[src/rtl/rs_encoder_line_pack_out_ctrl.sv]
// Drains a bank of Reed-Solomon encoder units round-robin and packs each codeword's byte stream into LINE_W-bit lines.
// Latency: a line is presented the cycle after its last byte is accepted; one LINE_OUT cycle minimum per line.
// Backpressure: byte rdy is low while a line is pending or the unit-done handshake is open; the line is held stable until dst rdy.
//
// Ports:
//   clk, rst                  clock, synchronous active-high reset
//   encoder_out_byte_val/byte byte stream from the unit selected by out_unit_sel
//   out_encoder_byte_rdy      byte accepted when val && rdy
//   out_unit_sel              unit currently being drained
//   encoder_dst_line_*        packed line (byte 0 at the MSB end), pad byte count, last-line flag, val
//   dst_encoder_line_rdy      destination accepts the line
//   out_ctrl_in_ctrl_done     current unit fully drained
//   in_ctrl_out_ctrl_done     input controller acknowledges done
//   stat_codewords            completed-codeword counter, present only when RS_LINE_PACK_STATS_EN is defined
//
// Parity placement: PARITY_PACK=0 starts parity on a fresh line (last data line padded);
// PARITY_PACK=1 packs parity directly after the data bytes.
module rs_encoder_line_pack_out_ctrl #(
    parameter int NUM_RS_UNITS   = 4,
    parameter int NUM_RS_UNITS_W = (NUM_RS_UNITS > 1) ? $clog2(NUM_RS_UNITS) : 1,
    parameter int LINE_W         = 256,
    parameter int DATA_BYTES     = 223,
    parameter int PARITY_BYTES   = 32,
    parameter int PARITY_PACK    = 0
) (
    input  logic                          clk,
    input  logic                          rst,
    input  logic                          encoder_out_byte_val,
    input  logic [7:0]                    encoder_out_byte,
    output logic                          out_encoder_byte_rdy,
    output logic [NUM_RS_UNITS_W-1:0]     out_unit_sel,
    output logic                          encoder_dst_line_val,
    output logic [LINE_W-1:0]             encoder_dst_line_data,
    output logic [$clog2(LINE_W/8)-1:0]   encoder_dst_line_pad,
    output logic                          encoder_dst_line_last,
    input  logic                          dst_encoder_line_rdy,
    output logic                          out_ctrl_in_ctrl_done,
`ifdef RS_LINE_PACK_STATS_EN
    output logic [31:0]                   stat_codewords,
`endif
    input  logic                          in_ctrl_out_ctrl_done
);

    localparam int BPL    = LINE_W / 8;
    localparam int TOTAL  = DATA_BYTES + PARITY_BYTES;
    localparam int CNT_W  = $clog2(TOTAL + 1);
    localparam int FILL_W = $clog2(BPL + 1);
    localparam int PAD_W  = $clog2(BPL);

    localparam logic [CNT_W-1:0]          TOTAL_C   = CNT_W'(TOTAL);
    localparam logic [CNT_W-1:0]          DATA_C    = CNT_W'(DATA_BYTES);
    localparam logic [FILL_W-1:0]         BPL_C     = FILL_W'(BPL);
    localparam logic [NUM_RS_UNITS_W-1:0] LAST_UNIT = NUM_RS_UNITS_W'(NUM_RS_UNITS - 1);

    typedef enum logic [1:0] {
        ST_READY     = 2'd0,
        ST_COLLECT   = 2'd1,
        ST_LINE_OUT  = 2'd2,
        ST_UNIT_DONE = 2'd3
    } state_t;

    state_t                      state_q, state_d;
    logic [NUM_RS_UNITS_W-1:0]   unit_sel_q, unit_sel_d;
    logic [CNT_W-1:0]            byte_idx_q, byte_idx_d;
    logic [FILL_W-1:0]           fill_q, fill_d;
    logic [LINE_W-1:0]           line_q, line_d;

    logic [LINE_W-1:0]           line_wr;
    logic [FILL_W-1:0]           fill_inc;
    logic [CNT_W-1:0]            idx_inc;
    logic                        line_full;
    logic                        cw_done;

    // Line buffer with the incoming byte dropped into slot fill_q.
    always_comb begin
        line_wr = line_q;
        for (int i = 0; i < BPL; i++) begin
            if (fill_q == FILL_W'(i)) begin
                line_wr[LINE_W-1-8*i -: 8] = encoder_out_byte;
            end
        end
    end

    assign fill_inc = fill_q + FILL_W'(1);
    assign idx_inc  = byte_idx_q + CNT_W'(1);

    // A line closes when it is full, when the data region ends and parity
    // must start on a fresh line, or when the codeword ends.
    assign line_full = (fill_inc == BPL_C)
                    || ((PARITY_PACK == 0) && (idx_inc == DATA_C))
                    || (idx_inc == TOTAL_C);

    always_comb begin
        state_d               = state_q;
        unit_sel_d            = unit_sel_q;
        byte_idx_d            = byte_idx_q;
        fill_d                = fill_q;
        line_d                = line_q;
        cw_done               = 1'b0;
        out_encoder_byte_rdy  = 1'b0;
        encoder_dst_line_val  = 1'b0;
        encoder_dst_line_data = line_q;
        encoder_dst_line_pad  = '0;
        encoder_dst_line_last = 1'b0;
        out_ctrl_in_ctrl_done = 1'b0;

        case (state_q)
            ST_READY: begin
                out_encoder_byte_rdy = 1'b1;
                unit_sel_d           = '0;
                byte_idx_d           = '0;
                fill_d               = '0;
                line_d               = '0;
                if (encoder_out_byte_val) begin
                    line_d     = line_wr;
                    fill_d     = fill_inc;
                    byte_idx_d = idx_inc;
                    // A one-byte data region with fresh-line parity closes
                    // the line straight away.
                    state_d    = line_full ? ST_LINE_OUT : ST_COLLECT;
                end
            end

            ST_COLLECT: begin
                out_encoder_byte_rdy = 1'b1;
                if (encoder_out_byte_val) begin
                    line_d     = line_wr;
                    fill_d     = fill_inc;
                    byte_idx_d = idx_inc;
                    if (line_full) begin
                        state_d = ST_LINE_OUT;
                    end
                end
            end

            ST_LINE_OUT: begin
                encoder_dst_line_val  = 1'b1;
                encoder_dst_line_pad  = PAD_W'(BPL_C - fill_q);
                encoder_dst_line_last = (byte_idx_q == TOTAL_C);
                if (dst_encoder_line_rdy) begin
                    fill_d  = '0;
                    line_d  = '0;
                    state_d = (byte_idx_q == TOTAL_C) ? ST_UNIT_DONE : ST_COLLECT;
                end
            end

            ST_UNIT_DONE: begin
                out_ctrl_in_ctrl_done = 1'b1;
                if (in_ctrl_out_ctrl_done) begin
                    cw_done    = 1'b1;
                    byte_idx_d = '0;
                    if (unit_sel_q == LAST_UNIT) begin
                        unit_sel_d = '0;
                        state_d    = ST_READY;
                    end else begin
                        unit_sel_d = unit_sel_q + NUM_RS_UNITS_W'(1);
                        state_d    = ST_COLLECT;
                    end
                end
            end

            default: begin
                state_d               = state_t'('x);
                unit_sel_d            = 'x;
                byte_idx_d            = 'x;
                fill_d                = 'x;
                line_d                = 'x;
                cw_done               = 1'bx;
                out_encoder_byte_rdy  = 1'bx;
                encoder_dst_line_val  = 1'bx;
                encoder_dst_line_data = 'x;
                encoder_dst_line_pad  = 'x;
                encoder_dst_line_last = 1'bx;
                out_ctrl_in_ctrl_done = 1'bx;
            end
        endcase
    end

    always_ff @(posedge clk) begin
        if (rst) begin
            state_q    <= ST_READY;
            unit_sel_q <= '0;
            byte_idx_q <= '0;
            fill_q     <= '0;
            line_q     <= '0;
        end else begin
            state_q    <= state_d;
            unit_sel_q <= unit_sel_d;
            byte_idx_q <= byte_idx_d;
            fill_q     <= fill_d;
            line_q     <= line_d;
        end
    end

    assign out_unit_sel = unit_sel_q;

`ifdef RS_LINE_PACK_STATS_EN
    // Completed-codeword count; wraps naturally at 2^32.
    always_ff @(posedge clk) begin
        if (rst) begin
            stat_codewords <= '0;
        end else if (cw_done) begin
            stat_codewords <= stat_codewords + 32'd1;
        end
    end
`else
    logic unused_cw_done;
    assign unused_cw_done = cw_done;
`endif

endmodule

[config.mk]
export PLATFORM = asap7
export DESIGN_NAME = rs_encoder_line_pack_out_ctrl
export DESIGN_NICKNAME = d
export VERILOG_FILES = /design/src/rtl/rs_encoder_line_pack_out_ctrl.sv
export SDC_FILE = /design/constraint.sdc
export NUM_CORES = 1
export LEC_CHECK = 0
export CAP_MARGIN = 5
export CORE_MARGIN = 0.75
export CORE_UTILIZATION = 68
export CORNER = BC
export DETAILED_ROUTE_END_ITERATION = 10
export DONT_BUFFER_PORTS = 1
export HOLD_SLACK_MARGIN = 2.0
export PLACE_DENSITY = 0.9
export SKIP_LAST_GASP = 1
export SLEW_MARGIN = 15
export SYNTH_ARGS = -nofsm -noshare
export SYNTH_HDL_FRONTEND = slang
export SYNTH_SLANG_ARGS = --single-unit
[constraint.sdc]
# times in ps, capacitances in fF
create_clock -name clk -period 640 [get_ports clk]
set_clock_uncertainty 20 [all_clocks]
set_input_delay 96 -clock clk [delete_from_list [all_inputs] [get_ports clk]]
set_output_delay 96 -clock clk [all_outputs]
set_load 2 [all_outputs]
**Word-level counts from Yosys, hierarchy flattened**

Index checks and enable logic that the tools add are counted.

- Reduce and logical (&&, ||, !) cells: 12
- Equality and inequality tests: 44
- Multiplexer cells: 61
- Add/subtract/negate cells: 4

Operator list:

| cell | count |
|---|---|
| two-way mux 256 bit | 3 |
| case mux 256 bit (3 select lines) | 1 |
| two-way mux 8 bit | 35 |
| == test 6 x 5 -> 1 bit (second input constant) | 16 |
| == test 6 x 4 -> 1 bit (second input constant) | 8 |
| == test 6 x 3 -> 1 bit (second input constant) | 4 |
| == test 8 bit (second input constant) | 3 |
| case mux 8 bit (3 select lines) | 1 |
| two-way mux 2 bit | 9 |
| two-way mux 6 bit | 3 |
| case mux 6 bit (3 select lines) | 1 |
| == test 6 x 2 -> 1 bit (second input constant) | 2 |
| != test 2 bit (second input constant) | 5 |
| adder 8 x 1 -> 8 bit (second input constant) | 1 |
| case mux 2 bit (4 select lines) | 1 |
| adder 6 x 1 -> 6 bit (second input constant) | 1 |
| == test 2 bit (second input constant) | 3 |
| == test 6 x 1 -> 1 bit (second input constant) | 1 |
| == test 6 bit (second input constant) | 1 |
| logical NOT 6 bit | 1 |
| AND reduction 3 bit | 2 |
| nonzero test 3 bit | 2 |
| two-way mux 1 bit | 5 |
| two-way mux 5 bit | 1 |
| 10 further kinds | 11 |

- Bits in registers: 274
- Input port bits: 13

**Depth between registers and ports, before layout**

Gate-level depths: netlist of run 1.

- Depth in word-level cells: 7
- Gate-level depth with buffers: 8
- Gate-level depth less buffers: 4

**Worst setup path after synthesis of run 1**

No wires, ideal clock.

- Path type: input to register
- Start point: in encoder_out_byte_val
- End point: reg line_q[54] (netlist: encoder_dst_line_data[54])
- Buffers on the path: 4
- Setup slack: 369.4 ps
- Arrival time: 235.6 ps
- Stages on the path: 8
- Path through: BUFx4f > OA21x2 > OA211x2 > BUFx6f > BUFx12f > BUFx12f > AND3x1 > OA21x2

- Cells in the longest elaborated chain, start to end: 2
- Elaborated cells between the ends (all ways): 4
- Those cells by class: eq/ne: 1; mux: 2; reduce/logical: 1

RTL lines:

| item | RTL line | source |
|---|---|---|
| from (decl) | 28 | `input logic encoder_out_byte_val,` |
| two-way mux 256 bit or != test 2 bit (tied branches) | n/a |  |
| case mux 256 bit (3 select lines) or AND reduction 3 bit (tied branches) | n/a |  |
| to (signal assigned) | 191 | `line_q <= line_d;` |
| to (decl) | 66 | `logic [LINE_W-1:0] line_q, line_d;` |

Several ways; a longest one is shown, not always the timed one.
A chain may end at the register's enable or synchronous reset.

**Final worst setup path of run 1**

- Start point: reg state_q[1]
- End point: reg line_q[164] (netlist: encoder_dst_line_data[164])

- Cells in the longest elaborated chain, start to end: 3
- Elaborated cells between the ends (all ways): 8
- Those cells by class: eq/ne: 4; mux: 1; reduce/logical: 3

RTL lines:

| item | RTL line | source |
|---|---|---|
| from (decl) | 62 | `state_t state_q, state_d;` |
| from (signal assigned) | 187 | `state_q <= state_d;` |
| == test 2 bit, or another cell as far along | 107 | `case (state_q)` |
| != test 2 bit (no source line) or nonzero test 3 bit (tied branches) | n/a |  |
| AND reduction 3 bit (no source line) | n/a |  |

Several ways; a longest one is shown, not always the timed one.

==> impl_metrics.toml, run 1 <==
[global_routing]
overflow = 0
grt_max_degree = 118
grt_pass1_wl_um = 5570
grt_pass1_vias = 10200
grt_usage_pct = 13.9

[timing]
setup_viol = 0
finalCritPeriodShare_pct = 64.1
slew_headroom_pct = 26.2
fin_setup_tns_ps = 0
rsz0062_at_grt = "false"
max_freq_ghz = 2.44
timing_hold_violations_final = 0
fin_crit_ps = 410
maxSlewViolCount = 0
worstMarginPinSlew_ps = 236

[power]
ir_drop_mv = 3.72
cellPowerDensity_nw_per_um2 = 6800
p_leak_nw = 121

[clock_tree]
cts_setup_buffers = 0
cts_root_buf = "BUFx4"
clock_path_buffers = 3
cts.clk_slew.worst_paths_ps = 12
insertion_delay_ps = 73
cts_made_buffers = 30
cts_tree = "built"
clkSinkCount = 274
h-tree-depth = 1

[synthesis]
synth_comb_area_leader = "compound AO/OA/AOI/OAI gates"
syn_nets = 1399
synthCells = 1386
ys_warn_count = 1
synthTopCellsByArea = "DFFHQNx1 45%, OA211x2 15%, AO21x1 10%"
synth_cell_type_count = 30
ys_seq_area_share_pct = 45.3
syn_avg_cell_area_um2 = 0.127
async_flop_share_pct = 0
synth_top_area_cell = "DFFHQNx1"
yosys_most_used_dff = "DFFHQNx1"
synth-compound-area-share_pct = 32.4
synth-adder-area-share_pct = 0.0744
synthXorXnorAreaFrac_pct = 0.364
synth_top_area_share_pct = 45.3
synth-simple-area-share_pct = 8.54
syn-cell-area_um2 = 176
ys_seq_elements = 274

[worst_hold_path]
hold_path.class = "input pin to register"
min-delay-start = "rst"

[critical_path]
r2r-start = "state_q[1]"
crit_start = "state_q[1]"
critPathRequiredTime_ps = 689
cp_data_arrival_time_ps = 459
worst-setup-path-type = "register to register"
critPathCapture = "encoder_dst_line_data[164]"
ff2ff_setup_slack_ps = 230
startpoint_type = "register"
crit_fanout = 117
r2r-end = "encoder_dst_line_data[164]"
reg2reg_depth = 5
endpoint_kind = "register"

[detailed_routing]
via_per_inst = 8.46
drt_wl_total_um = 3760
drt-initial-drc-count = 484
drtPass1Iterations = 6
route.m4.wl_um = 656
drcViolationCount = 0
m3_length_um = 1710
routedWlPerCell_um = 2.62
ant_nets = 0
m2Wirelength_um = 1210
vias = 12100

[job]
maxCapViolations = 0

[cells_and_area]
nNetsFinal = 1309
syn_to_final_growth_pct = 0.298
n_antenna_cell = 0
fin_area_um2 = 177
n_fill_cell = 1182
drive_above_1_share_pct = 31.0

[placement]
io_buffers = 0
dp_hpwl_um = 2350
placed_cell_area_um2 = 169
place_congestion = 0.573

[floorplan]
die_area_um2 = 310
fp.dieW_um = 17.6
initial_core_util_pct = 68.8
die_y_um = 17.6
num_io_pins = 280
coreArea_um2 = 256
num_rows = 59

[run_status]
status = "finished, final reports clean"
through the flow:
| step | total power (W) | std cells | worst slack [ps] | hold WS, ps | utilization, % |
|---|---|---|---|---|---|
| 2_1_floorplan | 0.000758 | 1386 | 369 | 24.2 | - |
| 3_3_place_gp | 0.000741 | 1379 | 279 | 25.1 | 66.0 |
| 3_5_place_dp | 0.000742 | 1379 | 278 | 25.5 | 66.0 |
| 4_1_cts | 0.00120 | 1429 | 256 | 7.71 | 68.7 |
| 5_1_grt | 0.00123 | 1431 | 244 | 6.45 | 69.0 |
| 6_report | 0.00120 | 1431 | 230 | 11.6 | 69.0 |
where the power goes:
part	total [W]	internal, W	switching, W	leakage [nW]
Sequential	0.000657	0.000653	0.00000384	45.2
Combinational	0.0000693	0.0000240	0.0000453	69.9
Clock	0.000476	0.000259	0.000218	5.59
Total	0.00120	0.000936	0.000267	121
kinds of logic after synthesis:
logic type	count (synthesis)
AND/OR/NAND/NOR	154
AO/OA/AOI/OAI	541
adder cells (fa/ha/maj)	1
XOR/XNOR	4
buffers and inverters	412
flip-flops	274
layout by cell type (no fill, tap or decap), drive strengths merged, types with 2 or more instances in the layout:
cell type,instances
AO31,3
AOI21,42
NAND2,33
AO21,210
DFFHQN,274
OR2,20
AND2,15
NOR2,4
OR4,6
OAI21,5
OA31,3
BUF,62
OA21,48
AND4,7
OA211,228
AND3,55
AOI211,2
OR3,12
INV,277
XNOR2,3
critical path, stage by stage, from the launching register on:
cell and delay (ps):
DFFHQNx1 96, OAI21x1 27, AND2x2 25, OA21x2 53
BUFx6f 42, OA211x2 68
cell usage after synthesis (all sizes together), types with 4 or more instances:
library cell,number
INV,277
DFFHQN,274
OA211,228
AO21,210
BUF,135
AND3,55
OA21,48
AOI21,42
NAND2,33
OR2,20
AND2,15
OR3,12
AND4,7
OR4,6
OAI21,5
NOR2,4
cell type report:
class                   instances  area, um^2  area share [%]
repair buffers                 13        1.65           0.932
clock buffers                  49        6.81            3.85
multi-input cells             700        72.9            41.2
inverters                     277        12.1            6.87
flip-flops and latches        274        79.9            45.2
well taps                     118        3.44            1.95
registers in the layout (all words and copies together), names as in the netlist:
register,count
state_q,2
fill_q,6
out_unit_sel,2
encoder_dst_line_data,256
byte_idx_q,8
per-layer routing:
metal / GRT usage, % / up-vias / share of wire [%]
M1: - / 4456 / -
M2: 33.0 / 6306 / 32
M3: 27.1 / 1130 / 46
M4: 5.16 / 214 / 17
M5: 2.91 / 0 / 4.8
M6: 0 / 0 / 0
M7: 0 / - / 0
how the worst min path moves through the flow:
| stage | end | slack, ps | cells after the start |
|---|---|---|---|
| 6_report | out_unit_sel[0] | 12 | 2 |
| 5_1_grt | out_unit_sel[1] | 6 | 2 |
| 4_1_cts | out_unit_sel[1] | 8 | 2 |
| 3_5_place_dp | byte_idx_q[4] | 25 | 2 |
| 3_3_place_gp | byte_idx_q[4] | 25 | 2 |
| 2_1_floorplan | byte_idx_q[4] | 24 | 2 |
repair_timing:
action                                 CTS  global route
resized for setup                        0             0
hold buffers                             1             0
endpoints found under the hold margin    3             0
Note: power is estimated with default switching activity, not from simulation.
==> inputs of run 2 (changes only) <==
--- a/config.mk
+++ b/config.mk
@@ -5,14 +5,15 @@
 export SDC_FILE = /design/constraint.sdc
 export NUM_CORES = 1
 export LEC_CHECK = 0
+export ABC_AREA = 1
 export CAP_MARGIN = 5
 export CORE_MARGIN = 0.75
-export CORE_UTILIZATION = 68
+export CORE_UTILIZATION = 57
 export CORNER = BC
 export DETAILED_ROUTE_END_ITERATION = 10
 export DONT_BUFFER_PORTS = 1
 export HOLD_SLACK_MARGIN = 2.0
-export PLACE_DENSITY = 0.9
+export PLACE_DENSITY = 0.81
 export SKIP_LAST_GASP = 1
 export SLEW_MARGIN = 15
 export SYNTH_ARGS = -nofsm -noshare
==> constraint.sdc (replaced) <==
# times in ps, capacitances in fF
create_clock -name clk -period 360 [get_ports clk]
set_clock_uncertainty 20 [all_clocks]
set_input_delay 54 -clock clk [delete_from_list [all_inputs] [get_ports clk]]
set_output_delay 54 -clock clk [all_outputs]
set_load 2 [all_outputs]
==> run 2 against run 1 <==
Global-route usage decreased by 1.9 points. Power increased by 98%. Clock-buffer cell count increased by 5. Final cell count increased by 1.6%. First-iteration DRC count decreased by 13%. Utilization decreased by 8.9 points. Highest routed layer unchanged.
==> impl_metrics.toml, run 2 <==
[run_status]
status = "finished, final reports clean"

[placement]
dp_cells = 1377
place_congestion = 0.567
dp_hpwl_um = 2270
io_buffers = 0
pre_cts_ws_ps = 55.7

[synthesis]
syn_avg_cell_area_um2 = 0.127
synthTopCellsByArea = "DFFHQNx1 47%, OA211x2 13%, NAND2x1 12%"
synth_top_area_cell = "DFFHQNx1"
syn_nets = 1347
synth_common_cells = "281 x INVx1, 274 x DFFHQNx1, 223 x NAND2x1, 193 x OA211x2, 140 x OA21x2"
synth_most_common_cell = "INVx1"
yosys_most_used_dff = "DFFHQNx1"
synth_top_area_share_pct = 47.2
synth_cell_type_count = 28
syn-cell-area_um2 = 169
ys_warn_count = 1
async_flop_share_pct = 0
synthCells = 1334
ys_seq_elements = 274
ys_seq_area_share_pct = 47.2

[power]
p_leak_nw = 113
finalPower_w = 0.00238
ir_drop_mv = 5.25
cellPowerDensity_nw_per_um2 = 13600

[detailed_routing]
drcViolationCount = 0
routedWlPerCell_um = 2.46
drt_wl_total_um = 3580
drtPass1Iterations = 4
vias = 11200
drt-initial-drc-count = 421
ant_nets = 0
via_per_inst = 7.67

[critical_path]
startpoint_type = "register"
critical-path-top-delay-family = "compound AO/OA/AOI/OAI gates"
r2r-start = "state_q[1]"
worst-setup-path-type = "register to register"
cpPeakStageDelay_ps = 65
critPathRequiredTime_ps = 410
ff2ff_setup_slack_ps = 36
crit_chain = "NOR2x2, INVx3, NOR2x2, BUFx2, NOR2x2, AOI21x1, BUFx6f, OA211x2"
cpMostUsedCell = "NOR2x2"
crit_fanout = 89
r2r-end = "encoder_dst_line_data[235]"
crit_buf_inv = 3
cp_slowest_cell = "DFFHQNx1"
cp_data_arrival_time_ps = 374
endpoint_kind = "register"
reg2reg_depth = 8

[clock_tree]
cts_tree = "built"
cts_root_buf = "BUFx4"
h-tree-depth = 1
cts_made_buffers = 30
clock_path_buffers = 3
insertion_delay_ps = 74
cts_setup_buffers = 0
cts.clk_slew.worst_paths_ps = 12
clkSinkCount = 274

[cells_and_area]
n_fill_cell = 1417
mostFrequentLayoutCells = "281 x INVx1, 274 x DFFHQNx1, 223 x NAND2x1"
multi_input_area_um2 = 69.0
utilization_pct = 60.1
drive_above_1_share_pct = 34.4
n_antenna_cell = 0
largest_reg_flops = 256
final_common_cell = "INVx1"
fin_cells = 1454
seq_area_um2 = 79.9
syn_to_final_growth_pct = 3.84
nNetsFinal = 1319

[floorplan]
num_rows = 63
num_io_pins = 280
fp.dieW_um = 18.7
initial_core_util_pct = 57.9
die_y_um = 18.7
die_area_um2 = 351
coreArea_um2 = 292

[global_routing]
grt_max_degree = 121
overflow = 0
grt_pass1_vias = 9867
m4_usage_pct = 5.43
grt_pass1_wl_um = 5390
use_m2_pct = 27.5
m3_usage_pct = 23.0
grt_usage_pct = 11.9
grt.busiest_layer = "M2"

[timing]
layout_setup_ws_ps = 36.2
slew_headroom_pct = 55.0
fin_setup_tns_ps = 0
worstMarginPinSlew_ps = 144
maxSlewViolCount = 0
setup_viol = 0
max_freq_ghz = 3.09
timing_hold_violations_final = 0
finalCritPeriodShare_pct = 90.0
fin_crit_ps = 324
rsz0062_at_grt = "false"

[worst_hold_path]
hold_path.class = "input pin to register"
holdPathStages = 5
min_to = "state_q[1]"
min-delay-start = "rst"

[job]
maxCapViolations = 0
run 2: changes by cell type in the layout (fill, tap and decap cells not counted), sizes merged, moves of 6 or more:
cell and change:
AOI21 -26, OA211 -35, OR2 -19, OR3 -11, AO21 -197, AND2 +6
OA21 +92, OR4 -6, AND3 -16, NOR2 +17, INV +13, BUF +20
NAND2 +197, AND4 -6
run 2: stage by stage:
step / area, um^2 / hold WS (ps)
finish: 176 / 8.10
global route: 176 / 4.80
CTS: 176 / 2.48
detailed placement: 166 / 16.7
global placement: 166 / 16.4
floorplan: 169 / 15.6
run 2: per-layer routing:
layer,wire length [um],up-vias
M7,0,-
M6,0,0
M5,153,0
M4,511,193
M3,1630,811
M2,1290,5954
M1,-,4192
run 2: worst max path at each step:
stage / to / startpoint / depth (start not counted)
after floorplan: encoder_dst_line_data[130] / state_q[1] / 10
after global placement: encoder_dst_line_data[154] / state_q[1] / 8
after detailed placement: encoder_dst_line_data[156] / state_q[1] / 8
after CTS: encoder_dst_line_data[156] / state_q[1] / 9
after global routing: encoder_dst_line_data[83] / state_q[1] / 8
final: encoder_dst_line_data[235] / state_q[1] / 8
run 2: repair_timing:
action | in CTS | in global routing
setup endpoints to repair | 0 | 0
hold endpoints to repair | 272 | 1
hold buffers | 22 | 1
resized for setup | 0 | 0
run 2: where the power goes:
part	total (W)	internal [W]	switching, W
registers	0.00120	0.00118	0.0000182
logic	0.000267	0.0000830	0.000184
clock network	0.000914	0.000514	0.000400
total	0.00238	0.00178	0.000603
run 2: worst reg2reg max path, stage by stage, from the launching register on:
cell	delay (ps)
DFFHQNx1	65
NOR2x2	32
INVx3	17
NOR2x2	8
BUFx2	17
NOR2x2	13
AOI21x1	18
BUFx6f	24
OA211x2	105
run 2: cell families (layout without fill, tap and decap cells):
group	count (synthesis)	in the layout	synth area share, %
AND/OR/NAND/NOR	315	315	16.9
AO/OA/AOI/OAI	366	366	23.9
buffers and inverters	378	372	11.9
XOR/XNOR	1	1	0.0948
flip-flops	274	274	47.2
run 2: cell type report:
| cell class | instances | area share, % |
|---|---|---|
| tap | 126 | 2.09 |
| sequential | 274 | 45.5 |
| timing repair buffer | 28 | 1.44 |
| inverter | 290 | 7.31 |
| multi-input combinational | 682 | 39.3 |
| clock buffer | 54 | 4.35 |
